$ cat src/rtl/mc_ctrl_fsm.sv
// Multicycle MIPS control unit: Moore FSM that sequences a shared-memory, shared-ALU datapath
// through fetch/decode/execute/writeback and counts retired instructions.
module mc_ctrl_fsm #(
    parameter int CNT_W = 32
) (
    input  logic             clk,
    input  logic             reset,
    input  logic [5:0]       op,
    input  logic [5:0]       funct,
    input  logic             zero,
    output logic             pcen,
    output logic             irwrite,
    output logic             regwrite,
    output logic             memwrite,
    output logic             iord,
    output logic             memtoreg,
    output logic             regdst,
    output logic             alusrca,
    output logic [1:0]       alusrcb,
    output logic [1:0]       immsrc,
    output logic [1:0]       pcsrc,
    output logic [2:0]       alucontrol,
    output logic             illegal,
    output logic             retire,
    output logic [CNT_W-1:0] instret
);

    localparam logic [5:0] OP_RTYPE = 6'b000000;
    localparam logic [5:0] OP_LW    = 6'b100011;
    localparam logic [5:0] OP_SW    = 6'b101011;
    localparam logic [5:0] OP_BEQ   = 6'b000100;
    localparam logic [5:0] OP_ADDI  = 6'b001000;
    localparam logic [5:0] OP_J     = 6'b000010;
    localparam logic [5:0] OP_ORI   = 6'b001101;
    localparam logic [5:0] OP_LUI   = 6'b001111;

    localparam logic [2:0] ALU_AND = 3'b000;
    localparam logic [2:0] ALU_OR  = 3'b001;
    localparam logic [2:0] ALU_ADD = 3'b010;
    localparam logic [2:0] ALU_SUB = 3'b110;
    localparam logic [2:0] ALU_SLT = 3'b011;

    typedef enum logic [3:0] {
        FETCH   = 4'd0,
        DECODE  = 4'd1,
        MEMADR  = 4'd2,
        MEMRD   = 4'd3,
        MEMWB   = 4'd4,
        MEMWR   = 4'd5,
        RTYPEEX = 4'd6,
        ALUWB   = 4'd7,
        BEQEX   = 4'd8,
        ADDIEX  = 4'd9,
        IWB     = 4'd10,
        JEX     = 4'd11,
        ORIEX   = 4'd12,
        LUIEX   = 4'd13
    } state_t;

    function automatic logic funct_legal(input logic [5:0] f);
        case (f)
            6'b100000, 6'b100010, 6'b100100, 6'b100101, 6'b101010: funct_legal = 1'b1;
            default:                                                funct_legal = 1'b0;
        endcase
    endfunction

    function automatic logic [2:0] funct_alu(input logic [5:0] f);
        case (f)
            6'b100000: funct_alu = ALU_ADD;
            6'b100010: funct_alu = ALU_SUB;
            6'b100100: funct_alu = ALU_AND;
            6'b100101: funct_alu = ALU_OR;
            6'b101010: funct_alu = ALU_SLT;
            default:   funct_alu = ALU_ADD;
        endcase
    endfunction

    state_t           state_r, state_s;
    logic             pcwrite_s, branch_s, irwrite_s, regwrite_s, memwrite_s;
    logic             iord_s, memtoreg_s, regdst_s, alusrca_s, illegal_s, retire_s;
    logic [1:0]       alusrcb_s, immsrc_s, pcsrc_s;
    logic [2:0]       alucontrol_s;
    logic [CNT_W-1:0] instret_r;

    // State register; asynchronous reset returns straight to FETCH.
    always_ff @(posedge clk or posedge reset) begin
        if (reset) begin
            state_r <= FETCH;
        end else begin
            state_r <= state_s;
        end
    end

    // Next-state and Moore output decode; only RTYPEEX looks at funct for the ALU operation.
    always_comb begin
        state_s      = FETCH;
        pcwrite_s    = 1'b0;
        branch_s     = 1'b0;
        irwrite_s    = 1'b0;
        regwrite_s   = 1'b0;
        memwrite_s   = 1'b0;
        iord_s       = 1'b0;
        memtoreg_s   = 1'b0;
        regdst_s     = 1'b0;
        alusrca_s    = 1'b0;
        alusrcb_s    = 2'b00;
        immsrc_s     = 2'b00;
        pcsrc_s      = 2'b00;
        alucontrol_s = ALU_ADD;
        illegal_s    = 1'b0;
        retire_s     = 1'b0;
        case (state_r)
            FETCH: begin
                irwrite_s = 1'b1;
                pcwrite_s = 1'b1;
                alusrcb_s = 2'b01;
                state_s   = DECODE;
            end
            DECODE: begin
                alusrcb_s = 2'b11;
                case (op)
                    OP_LW, OP_SW: state_s = MEMADR;
                    OP_RTYPE: begin
                        if (funct_legal(funct)) begin
                            state_s = RTYPEEX;
                        end else begin
                            illegal_s = 1'b1;
                            state_s   = FETCH;
                        end
                    end
                    OP_BEQ:  state_s = BEQEX;
                    OP_ADDI: state_s = ADDIEX;
                    OP_J:    state_s = JEX;
                    OP_ORI:  state_s = ORIEX;
                    OP_LUI:  state_s = LUIEX;
                    default: begin
                        illegal_s = 1'b1;
                        state_s   = FETCH;
                    end
                endcase
            end
            MEMADR: begin
                alusrca_s = 1'b1;
                alusrcb_s = 2'b10;
                if (op == OP_LW) begin
                    state_s = MEMRD;
                end else if (op == OP_SW) begin
                    state_s = MEMWR;
                end else begin
                    state_s = FETCH;
                end
            end
            MEMRD: begin
                iord_s  = 1'b1;
                state_s = MEMWB;
            end
            MEMWB: begin
                memtoreg_s = 1'b1;
                regwrite_s = 1'b1;
                retire_s   = 1'b1;
            end
            MEMWR: begin
                iord_s     = 1'b1;
                memwrite_s = 1'b1;
                retire_s   = 1'b1;
            end
            RTYPEEX: begin
                alusrca_s    = 1'b1;
                alucontrol_s = funct_alu(funct);
                state_s      = ALUWB;
            end
            ALUWB: begin
                regdst_s   = 1'b1;
                regwrite_s = 1'b1;
                retire_s   = 1'b1;
            end
            BEQEX: begin
                alusrca_s    = 1'b1;
                alucontrol_s = ALU_SUB;
                pcsrc_s      = 2'b01;
                branch_s     = 1'b1;
                retire_s     = 1'b1;
            end
            ADDIEX: begin
                alusrca_s = 1'b1;
                alusrcb_s = 2'b10;
                state_s   = IWB;
            end
            ORIEX: begin
                alusrca_s    = 1'b1;
                alusrcb_s    = 2'b10;
                immsrc_s     = 2'b01;
                alucontrol_s = ALU_OR;
                state_s      = IWB;
            end
            LUIEX: begin
                // rs is $0, so OR with the shifted immediate yields imm<<16.
                alusrca_s    = 1'b1;
                alusrcb_s    = 2'b10;
                immsrc_s     = 2'b10;
                alucontrol_s = ALU_OR;
                state_s      = IWB;
            end
            IWB: begin
                regwrite_s = 1'b1;
                retire_s   = 1'b1;
            end
            JEX: begin
                pcsrc_s   = 2'b10;
                pcwrite_s = 1'b1;
                retire_s  = 1'b1;
            end
            default: begin
                state_s = FETCH;
            end
        endcase
    end

    // Retired-instruction counter, wraps naturally at all-ones.
    always_ff @(posedge clk or posedge reset) begin
        if (reset) begin
            instret_r <= '0;
        end else if (retire_s) begin
            instret_r <= instret_r + {{(CNT_W-1){1'b0}}, 1'b1};
        end else begin
            instret_r <= instret_r;
        end
    end

    // State-changing strobes are masked while reset is high so FETCH cannot write during reset.
    assign pcen       = (pcwrite_s | (branch_s & zero)) & ~reset;
    assign irwrite    = irwrite_s & ~reset;
    assign regwrite   = regwrite_s & ~reset;
    assign memwrite   = memwrite_s & ~reset;
    assign illegal    = illegal_s & ~reset;
    assign retire     = retire_s & ~reset;
    assign iord       = iord_s;
    assign memtoreg   = memtoreg_s;
    assign regdst     = regdst_s;
    assign alusrca    = alusrca_s;
    assign alusrcb    = alusrcb_s;
    assign immsrc     = immsrc_s;
    assign pcsrc      = pcsrc_s;
    assign alucontrol = alucontrol_s;
    assign instret    = instret_r;

endmodule

$ cat config.mk
export PLATFORM = ihp-sg13g2
export DESIGN_NAME = mc_ctrl_fsm
export DESIGN_NICKNAME = d
export VERILOG_FILES = /design/src/rtl/mc_ctrl_fsm.sv
export SDC_FILE = /design/constraint.sdc
export NUM_CORES = 1
export LEC_CHECK = 0
export ABC_CLOCK_PERIOD_IN_PS = 1700
export BUFFER_PORTS_ARGS = -buffer_cell sg13g2_buf_2
export CORE_MARGIN = 22
export CORE_UTILIZATION = 35
export CTS_BUF_LIST = sg13g2_buf_16
export DETAILED_ROUTE_END_ITERATION = 10
export PLACE_DENSITY = 0.66
export SETUP_SLACK_MARGIN = 0.3
export SLEW_MARGIN = 40
export SYNTH_ARGS = -nofsm -noshare
export SYNTH_HDL_FRONTEND = slang
export SYNTH_SLANG_ARGS = --single-unit
$ cat constraint.sdc
create_clock -name clk -period 1.7 [get_ports clk]
set_input_delay 0.34 -clock clk [delete_from_list [all_inputs] [get_ports clk]]
set_output_delay 0.34 -clock clk [all_outputs]
set_load 0.05 [all_outputs]
# [Word-level counts from Yosys, hierarchy flattened]
# Index checks and enable logic that the tools add are counted.
[op_classes] n_addsub=1 n_eq_ne=25 muxes=26 bitwise=9 reduce_logical=13
[ops] cell="$eq 6x6->1 const B" count=7
[ops] cell="$add 32x1->32 const B" count=1
[ops] cell="$pmux 4 s7" count=1
[ops] cell="$eq 4x4->1 const B" count=6
[ops] cell="$pmux 4 s6" count=1
[ops] cell="$eq 6x4->1 const B" count=3
[ops] cell="$eq 4x3->1 const B" count=4
[ops] cell="$mux 1" count=15
[ops] cell="$pmux 3 s4" count=1
[ops] cell="$reduce_or 6->1" count=2
[ops] cell="$mux 3" count=3
[ops] cell="$pmux 3 s3" count=1
[ops] cell="$eq 4x2->1 const B" count=2
[ops] cell="$pmux 2 s2" count=2
[ops] cell="$reduce_or 2->1" count=4
[ops] cell="$and 1x1->1" count=7
[ops] cell="$reduce_or 7->1" count=1
[ops] cell="$eq 6x2->1 const B" count=1
[ops] cell="$eq 6x3->1 const B" count=1
[ops] cell="$logic_not 6->1" count=1
[ops] cell="$pmux 2 s3" count=1
[ops] cell="$reduce_or 3->1" count=2
[ops] cell="$reduce_or 5->1" count=1
[ops] cell="$eq 4x1->1 const B" count=1
[ops] cell="other kinds (5)" count=5
[word_totals] register_bits=36 input_bits=15

# [Longest topological paths before layout]
# Gate-level depths: netlist of the first run.
[logic_depth] depth_word=9 ltp_mapped=8 ltp_nobuf=5

# [Least setup slack after synthesis of the first run]
# No wires, ideal clock.
[synth_path] path_type="in2out" from="input reset" to="output illegal" arrival_ns=1.474 required_ns=1.360 slack_ns=-0.114 cell_stages=3 path_buffers=0 path_cell_list="inv_1 nand4_1 nor2_1"
[synth_between] elab_chain_len=2
[synth_rtl] item="start: declaration" line="7" source="input logic reset,"
[synth_rtl] item="$not 1->1" line="235" source="assign illegal = illegal_s & ~reset;"
[synth_rtl] item="$and 1x1->1" line="235"
[synth_rtl] item="end: declaration" line="23" source="output logic illegal,"
# No other way between the ends.

# [Final worst setup path of the first run]
[layout_path] from="input funct[2]" to="output illegal"
[layout_between] elab_chain_len=9 word_cells_on_any_way=13 cone_classes="eq/ne: 5; mux: 6; bitwise: 1; reduce/logical: 1"
[layout_rtl] item="start: declaration" line="9" source="input logic [5:0] funct,"
[layout_rtl] item="$eq 6x6->1" line="61" source="case (f)"
[layout_rtl] item="$reduce_or 5->1 *" line="61"
[layout_rtl] item="$mux 1 *" line="61"
[layout_rtl] item="$mux 1 *" line="121" source="case (op)"
[layout_rtl] item="$mux 1 *" line="112" source="case (state_r)"
[layout_rtl] item="$mux 1 *" line="124" source="if (funct_legal(funct)) begin"
[layout_rtl] item="$pmux 1 s2 *" line="121"
[layout_rtl] item="$mux 1 *" line="112"
[layout_rtl] item="$and 1x1->1 *" line="235"
# Mark *: on every way between the ends. The rest lies on a longest branch, timed or not. The select of a mux whose other input is x is not followed.

==> flow_summary.toml, run 1 <==
[run_status]
status = "complete, no violations"

[cts]
path_clk_slew_ps = 20
cts_tree = "built"
cts.path.max_buffers = 2
insertion_delay_ps = 160
cts_hold_buf = 0
cts_max_level = 3
root_buffer = "buf_16"
cts.sinks = 36
cts_buffers = 9

[worst_setup_path]
critPathLaunchType = "input port"
crit_slowest_cell = "nor4_2"
critPathMaxFanout = 3
crit_path_end_kind = "output port"
critPathMaxStageDelay_ps = 180
arrival_ps = 1030
path_cells = "buf_16 -> mux2_1 -> nor4_2 -> a21oi_2 -> nand4_1 -> nor2_2 -> buf_8"
crit_required_ps = 1360
critPathKind = "input port to output port"

[timing]
rsz0062_at_grt = "true"
final_max_slew_viol_count = 0
slew_headroom_pct = 90.9
setup_tns_ps = 0
worst_pin_slew_ps = 228
drv_fanout = 0
final.period_utilization_pct = 80.5
setup_viol = 0
hold_viol_final = 0
fin_crit_ps = 1370
finClkSkew_ps = 1.59
clock.fmax_mhz = 731

[power]
pwr-share-seq_pct = 43.1
p_sw_share_pct = 24.8
pwr-share-clk_pct = 35.6
powerDensity_nw_per_um2 = 587
p_total_mw = 3.00
comb_power_share_pct = 21.3
p_leak_nw = 345
p_int_mw = 2.26
vdd_drop_max_v = 0.00655
power_switching_uw = 745

[grt]
grt.overflow.total = 0
antenna_found_initial = 0
grtUsageTotal_pct = 4.94
grt_start_max_net_pins = 9
grt_pass1_vias = 1889
grt_pass1_wl_um = 11800

[drt]
vias = 1786
drc_errors = 0
ant_nets = 0
drtPass1Iterations = 4
routed_wl_um = 7750
drt-initial-drc-count = 92
viasPerCell = 5.48
wl_per_cell_um = 23.8

[yosys]
synth_fp_nets = 239
ys_top_cells_by_area = "dfrbpq_1 (48%), xnor2_1 (12%), nand2_1 (4.7%)"
netlist_area_um2 = 3680
ys_types = 29
synth_area_leader_cell = "dfrbpq_1"
ys.flop_type = "dfrbpq_1"
yosysSeqAreaShare_pct = 47.9
synth_seq_cells = 36
syn_avg_cell_area_um2 = 16.4
syn_inst = 224
synth_top_area_share_pct = 47.9
ys.warnings.count = 1

[floorplanning]
start_util_pct = 36.6
tapCellCount = 0
ios = 66
dieWidth_um = 147
die-height_um = 147
core_um2 = 10000
num_rows = 26
dieArea_um2 = 21500

[place]
dpl.hpwl_um = 6160
io_buffers = 65
place.gp.congestion = 0.582

[layout]
regArea_um2 = 1770
diodes = 0
layout-drive-gt1-share_pct = 33.4
syn2layout_area_growth_pct = 38.7
finalNetCount = 336
multi_input_area_um2 = 1880
fillerInstances = 583

[worst_hold_path]
min_path_type = "flip-flop to flip-flop"

[flow_run]
cap_viol_max_count = 0
metal layers:
| layer | GRT usage (%) | vias to the layer above | routed length [µm] |
|---|---|---|---|
| Metal5 | 0 | - | 0 |
| Metal4 | 0 | 0 | 49 |
| Metal3 | 8.48 | 17 | 3680 |
| Metal2 | 11.6 | 765 | 4020 |
| Metal1 | - | 1004 | - |
layout by cell type (no fill, tap or decap), types with 3 or more instances in the layout:
cell type / n
buf_2: 63
xnor2_1: 30
dfrbpq_1: 30
nand2_1: 23
buf_1: 17
nand3_1: 14
nor2_1: 12
nand4_1: 11
inv_1: 11
buf_16: 10
o21ai_1: 9
a21oi_1: 9
and2_1: 8
nor3_1: 8
nand2b_1: 7
buf_4: 7
and3_1: 6
nor3_2: 6
dfrbpq_2: 6
or2_1: 5
buf_8: 5
a22oi_1: 4
xor2_1: 4
nor4_2: 3
inv_2: 3
cell type report:
cell class,instances,share of cell area [%]
clock buffer,9,7.99
clock inverter,7,0.746
inverter,7,0.853
multi-input combinational,174,36.9
sequential,36,34.7
timing repair buffer,93,18.8
through the flow:
step,utilization [%],instance area [µm²],setup slack [ps],instances,hold slack [ps]
2_1_floorplan,-,3700,301,224,353
3_3_place_gp,43.1,4330,182,298,274
3_5_place_dp,43.1,4330,190,298,276
4_1_cts,48.6,4880,302,317,285
5_1_grt,50.8,5110,272,326,290
6_report,50.8,5110,331,326,282
kinds of logic (layout without fill, tap and decap cells):
kind of cell           count (synthesis)  in the layout  share of synthesized area (%)
multiplexers                           1              1                          0.493
flip-flops                            36             36                           47.9
AO/OA/AOI/OAI                         24             24                           6.21
buffers and inverters                 14            116                           3.06
AND/OR/NAND/NOR                      115            115                           28.9
XOR/XNOR                              34             34                           13.4
synthesized netlist by cell type, types with 3 or more instances:
cell type,instances
nor3_1,13
inv_1,7
nand2_1,24
nor2b_1,3
dfrbpq_1,36
nor2_1,14
buf_2,4
a21oi_1,10
or2_1,5
and2_1,8
a22oi_1,4
xor2_1,4
xnor2_1,30
and3_1,6
nand2b_1,7
nor4_1,3
o21ai_1,9
nand4_1,11
nand3_1,14
critical path, delay by kind of cell:
family / cells / cell delay, ps
and+or+nand+nor: 3 / 290
buffers and inverters: 2 / 140
muxes: 1 / 160
AOI/OAI and AO/OA: 1 / 100
registers in the layout (all words and copies together) (netlist names):
signal   cells
instret     32
state_r      4
worst paths after layout:
path                             from          end  slack [ps]  cells after the start
min reg2reg                instret[5]   instret[5]         280                      1
max in group asynchronous       reset   instret[2]         560                      5
min                        instret[5]   instret[5]         280                      1
max reg2reg                state_r[3]  instret[22]         400                      7
min in group asynchronous       reset   state_r[2]         480                      2
max                          funct[2]      illegal         330                      7
power groups by stage:
stage | combinational (mW) | clock (mW) | sequential, mW
3_3_place_gp | 0.570 | 0 | 1.30
5_1_grt | 0.685 | 1.12 | 1.30
4_1_cts | 0.601 | 1.08 | 1.30
6_report | 0.640 | 1.07 | 1.29
2_1_floorplan | 0.346 | 0 | 1.35
3_5_place_dp | 0.571 | 0 | 1.30
what timing repair did:
| item | 4_1_cts | 5_1_grt |
|---|---|---|
| hold endpoints to repair | 0 | 0 |
| setup endpoints to repair | 17 | 22 |
| gates cloned | 0 | 0 |
| resized for setup | 17 | 21 |
| pin swaps | 4 | 9 |
| setup buffers | 3 | 9 |
(Power assumes the default switching activity.)
==> run 2, diff against run 1 <==
--- a/config.mk
+++ b/config.mk
@@ -5,7 +5,7 @@
 export SDC_FILE = /design/constraint.sdc
 export NUM_CORES = 1
 export LEC_CHECK = 0
-export ABC_CLOCK_PERIOD_IN_PS = 1700
+export ABC_CLOCK_PERIOD_IN_PS = 1400
 export BUFFER_PORTS_ARGS = -buffer_cell sg13g2_buf_2
 export CORE_MARGIN = 22
 export CORE_UTILIZATION = 35
==> constraint.sdc (replaced) <==
create_clock -name clk -period 1.4 [get_ports clk]
set_input_delay 0.28 -clock clk [delete_from_list [all_inputs] [get_ports clk]]
set_output_delay 0.28 -clock clk [all_outputs]
set_load 0.05 [all_outputs]
==> run 2 against run 1 <==
Clock-buffer cell count unchanged; non-clock buffer count grew 49; sequential share of layout area shrank 4.3 points; sequential power rose by 22%; clock power up 21%; hold slack got worse by 7.7 ps; via count increased by 13%; total power is 30% higher; flip-flop and latch count unchanged; wire length rose by 15%; critical path depth is 1 lower; critical path type is now flip-flop to output port; largest power group unchanged.
==> flow_summary.toml, run 2 (synthesis results as in run 1) <==
[grt]
grt_pass1_vias = 1979
grtUsageTotal_pct = 5.38
use_metal2_pct = 13.4
grt_pass1_wl_um = 12900
grt_start_max_net_pins = 9
grt-busiest-layer = "Metal2"
grt.overflow.total = 0
antenna_found_initial = 0
grtUsagemetal3_pct = 8.68
gr-usage-metal4_pct = 0

[place]
pre_cts_ws_ps = 12.2
placed_cells = 304
io_buffers = 65
dpl.hpwl_um = 6350
place.gp.congestion = 0.565
dpl_cell_area_um2 = 4450

[layout]
diodes = 0
largest_reg_flops = 32
final_common_cell = "buf_2"
fin_util_pct = 58.2
mostFrequentLayoutCells = "buf_2 (61), buf_1 (50), xnor2_1 (30), buf_8 (26), dfrbpq_1 (26)"
fin_cells = 375
finalNetCount = 385
fillerInstances = 546
syn2layout_area_growth_pct = 58.8
final_area_um2 = 5850
layout-drive-gt1-share_pct = 40.5

[worst_setup_path]
critPathLaunchType = "flip-flop"
critPathKind = "flip-flop to output port"
critPathMaxFanout = 3
crit_path_end_kind = "output port"
crit_required_ps = 1120
arrival_ps = 1000

[cts]
cts_hold_buf = 0
cts.sinks = 36
insertion_delay_ps = 160
root_buffer = "buf_16"
cts.path.max_buffers = 2
path_clk_slew_ps = 20
cts_buffers = 9
cts_tree = "built"
cts_max_level = 3

[timing]
final.period_utilization_pct = 91.1
clock.fmax_mhz = 784
drv_fanout = 0
setup_slack_ps = 124
setup_viol = 0
fin_crit_ps = 1280
final_max_slew_viol_count = 0
hold_viol_final = 0
worst_pin_slew_ps = 219
hold_ws_ps = 274
setup_tns_ps = 0
finClkSkew_ps = 7.38
slew_headroom_pct = 91.3
rsz0062_at_grt = "true"

[floorplanning]
start_util_pct = 36.6
die-height_um = 147
ios = 66
tapCellCount = 0
core_um2 = 10000
num_rows = 26
dieArea_um2 = 21500
dieWidth_um = 147

[drt]
drtPass1Iterations = 4
vias = 2019
drt-initial-drc-count = 147
wl_per_cell_um = 23.7
viasPerCell = 5.38
routed_wl_um = 8890
ant_nets = 0
drc_errors = 0

[power]
p_total_mw = 3.91
powerDensity_nw_per_um2 = 669
vdd_drop_max_v = 0.00636
p_leak_nw = 314

[worst_hold_path]
min_path_type = "flip-flop to flip-flop"

[run_status]
status = "complete, no violations"

[flow_run]
cap_viol_max_count = 0
[run 2: cell count changes in the layout (fill, tap and decap cells not counted), moves of 8 or more]
| cell | previous run | this run |
|---|---|---|
| nand2_2 | 1 | 9 |
| buf_8 | 5 | 26 |
| nand2_1 | 23 | 15 |
| buf_1 | 17 | 50 |
[run 2: critical path, cell delays in order, from the launching register on]
cell	delay, ps
dfrbpq_2	190
nand2b_1	100
or2_1	120
or2_1	120
o21ai_1	90
and2_2	130
buf_8	90
[run 2: path summary, 6_finish.rpt]
kind	start	endpoint	slack (ps)	cells past startpoint
setup / recovery	state_r[0]	alucontrol[0]	120	6
hold / removal	instret[31]	instret[31]	270	1
setup reg to reg	state_r[3]	instret[14]	160	9
hold reg to reg	instret[31]	instret[31]	270	1
max in group asynchronous	reset	instret[15]	430	4
min in group asynchronous	reset	state_r[2]	450	2
[run 2: layer usage]
metal   wire [µm]  part of all wire, %
Metal5         12                 0.13
Metal4        109                  1.2
Metal3       3890                   44
Metal2       4880                   55
[run 2: power by group]
group	switching, mW	total [mW]	internal (mW)
clock network	0.353	1.30	0.947
logic	0.592	1.04	0.451
registers	0.0534	1.57	1.51
[run 2: timing repair]
action                                  in CTS  in global routing
resized for setup                           67                 30
setup buffers                               39                 16
endpoints found under the setup margin      49                 49
hold endpoints to repair                     0                  0
pin swaps                                   35                 18
[run 2: cell type report]
type                    instances  area [µm²]  area share, %
multi-input cells             174        1970           33.7
flip-flops and latches         36        1780           30.5
repair buffers                142        1600           27.4
clock buffers                   9         408           6.98
inverters                       7        47.2          0.807
clock inverters                 7        38.1          0.652
==> run 3, diff against run 2 <==
--- a/config.mk
+++ b/config.mk
@@ -7,11 +7,13 @@
 export LEC_CHECK = 0
 export ABC_CLOCK_PERIOD_IN_PS = 1400
 export BUFFER_PORTS_ARGS = -buffer_cell sg13g2_buf_2
+export CELL_PAD_IN_SITES_DETAIL_PLACEMENT = 0
+export CELL_PAD_IN_SITES_GLOBAL_PLACEMENT = 1
 export CORE_MARGIN = 22
 export CORE_UTILIZATION = 35
 export CTS_BUF_LIST = sg13g2_buf_16
 export DETAILED_ROUTE_END_ITERATION = 10
-export PLACE_DENSITY = 0.66
+export PLACE_DENSITY = 0.79
 export SETUP_SLACK_MARGIN = 0.3
 export SLEW_MARGIN = 40
 export SYNTH_ARGS = -nofsm -noshare
==> run 3 against run 2 <==
Core utilization grew 1.7 points; critical path depth unchanged; first-iteration DRC count fell by 47%; global-route usage is 0.21 points higher; sequential share of layout area is 0.89 points lower; flip-flop and latch count is the same; hold slack improved by 7.1 ps; final cell count up 1.1%; design area grew 2.9%.
==> flow_summary.toml, run 3 (synthesis results as in run 1) <==
[flow_run]
cap_viol_max_count = 0

[drt]
viasPerCell = 5.30
wl_per_cell_um = 23.4
ant_nets = 0
drt-initial-drc-count = 78
vias = 2009
drc_errors = 0
routed_wl_um = 8860
drtPass1Iterations = 4

[timing]
rsz0062_at_grt = "true"
worst_pin_slew_ps = 211
fin_crit_ps = 1320
setup_viol = 0
hold_viol_final = 0
drv_fanout = 0
final_max_slew_viol_count = 0
setup_tns_ps = 0
final.period_utilization_pct = 94.0
clock.fmax_mhz = 760
hold_ws_ps = 281
finClkSkew_ps = 3.29
slew_headroom_pct = 91.6

[grt]
grt.overflow.total = 0
grt_pass1_vias = 2079
grt_start_max_net_pins = 9
grt_pass1_wl_um = 13500
antenna_found_initial = 0
grtUsageTotal_pct = 5.59

[cts]
cts_max_level = 3
insertion_delay_ps = 160
cts.path.max_buffers = 2
cts.sinks = 36
cts_buffers = 9
root_buffer = "buf_16"
cts_tree = "built"
path_clk_slew_ps = 20

[worst_setup_path]
arrival_ps = 1040
crit_path_end_kind = "output port"
critPathMaxFanout = 3
critPathMaxStageDelay_ps = 190
crit_required_ps = 1120
critPathKind = "flip-flop to output port"
path_cells = "nand2b_1 -> or2_2 -> or2_1 -> o21ai_1 -> and2_2 -> buf_8"
critPathLaunchType = "flip-flop"
crit_slowest_cell = "dfrbpq_2"

[floorplanning]
die-height_um = 147
ios = 66
tapCellCount = 0
num_rows = 26
dieWidth_um = 147
core_um2 = 10000
dieArea_um2 = 21500
start_util_pct = 36.6

[layout]
final_area_um2 = 6020
mostFrequentLayoutCells = "buf_2 (69), buf_1 (43), xnor2_1 (30), buf_8 (30), dfrbpq_1 (27)"
final_common_cell = "buf_2"
layout-drive-gt1-share_pct = 43.3
finalNetCount = 389
syn2layout_area_growth_pct = 63.5
fillerInstances = 521
largest_reg_flops = 32
diodes = 0

[place]
dpl.hpwl_um = 6320
place.gp.congestion = 0.534
io_buffers = 65
dpl_cell_area_um2 = 4470

[power]
vdd_drop_max_v = 0.00896
p_total_mw = 4.08
powerDensity_nw_per_um2 = 678
p_leak_nw = 309

[run_status]
status = "complete, no violations"

[worst_hold_path]
min_path_type = "flip-flop to flip-flop"
==> run 3: area by class of cell <==
class / instances / area [µm²] / area share (%)
Timing Repair Buffer: 146 / 1770 / 29.3
Clock inverter: 7 / 38.1 / 0.633
Inverter: 7 / 47.2 / 0.784
Clock buffer: 9 / 408 / 6.78
Multi-Input combinational cell: 174 / 1980 / 32.9
Sequential cell: 36 / 1780 / 29.6
==> run 3: power breakdown <==
group / total, mW / internal (mW) / switching (mW)
combinational: 1.23 / 0.592 / 0.633
clock: 1.29 / 0.947 / 0.344
sequential: 1.56 / 1.51 / 0.0503
==> run 3: path summary, 6_finish.rpt <==
check	depth (start not counted)	slack [ps]	from	endpoint
min in group asynchronous	2	450	reset	state_r[1]
hold / removal	1	280	instret[12]	instret[12]
setup reg to reg	9	130	state_r[0]	instret[20]
setup / recovery	6	80	state_r[0]	alucontrol[0]
max in group asynchronous	4	450	reset	instret[15]
hold reg to reg	1	280	instret[12]	instret[12]
==> run 3: layer usage <==
metal   routed length [µm]  vias to the layer above  share of wire [%]  track usage, %
Metal5                   0                        -                  0               0
Metal2                4760                      864                 54            13.8
Metal1                   -                     1104                  -               -
Metal4                 238                        0                2.7           0.151
Metal3                3860                       41                 44            9.01
==> run 3: worst max-delay path, delay by kind of cell (launching register included) <==
kind | cells | cell delay [ps]
and+or+nand+nor | 4 | 510
buffers and inverters | 1 | 90
AOI/OAI and AO/OA | 1 | 90
DFF | 1 | 190
==> run 3: per-stage QoR <==
step	cells	worst slack (ps)	utilization [%]
finish	379	84.5	59.9
global route	379	8.72	59.9
CTS	367	104	56.0
detailed placement	307	4.79	44.5
global placement	307	18.7	44.5
floorplan	224	80.8	-
==> run 3: repair_timing <==
action                                  CTS  global route
setup buffers                            44            12
pin swaps                                28            25
resized for setup                        67            48
endpoints found under the setup margin   49            51
hold buffers                              0             0
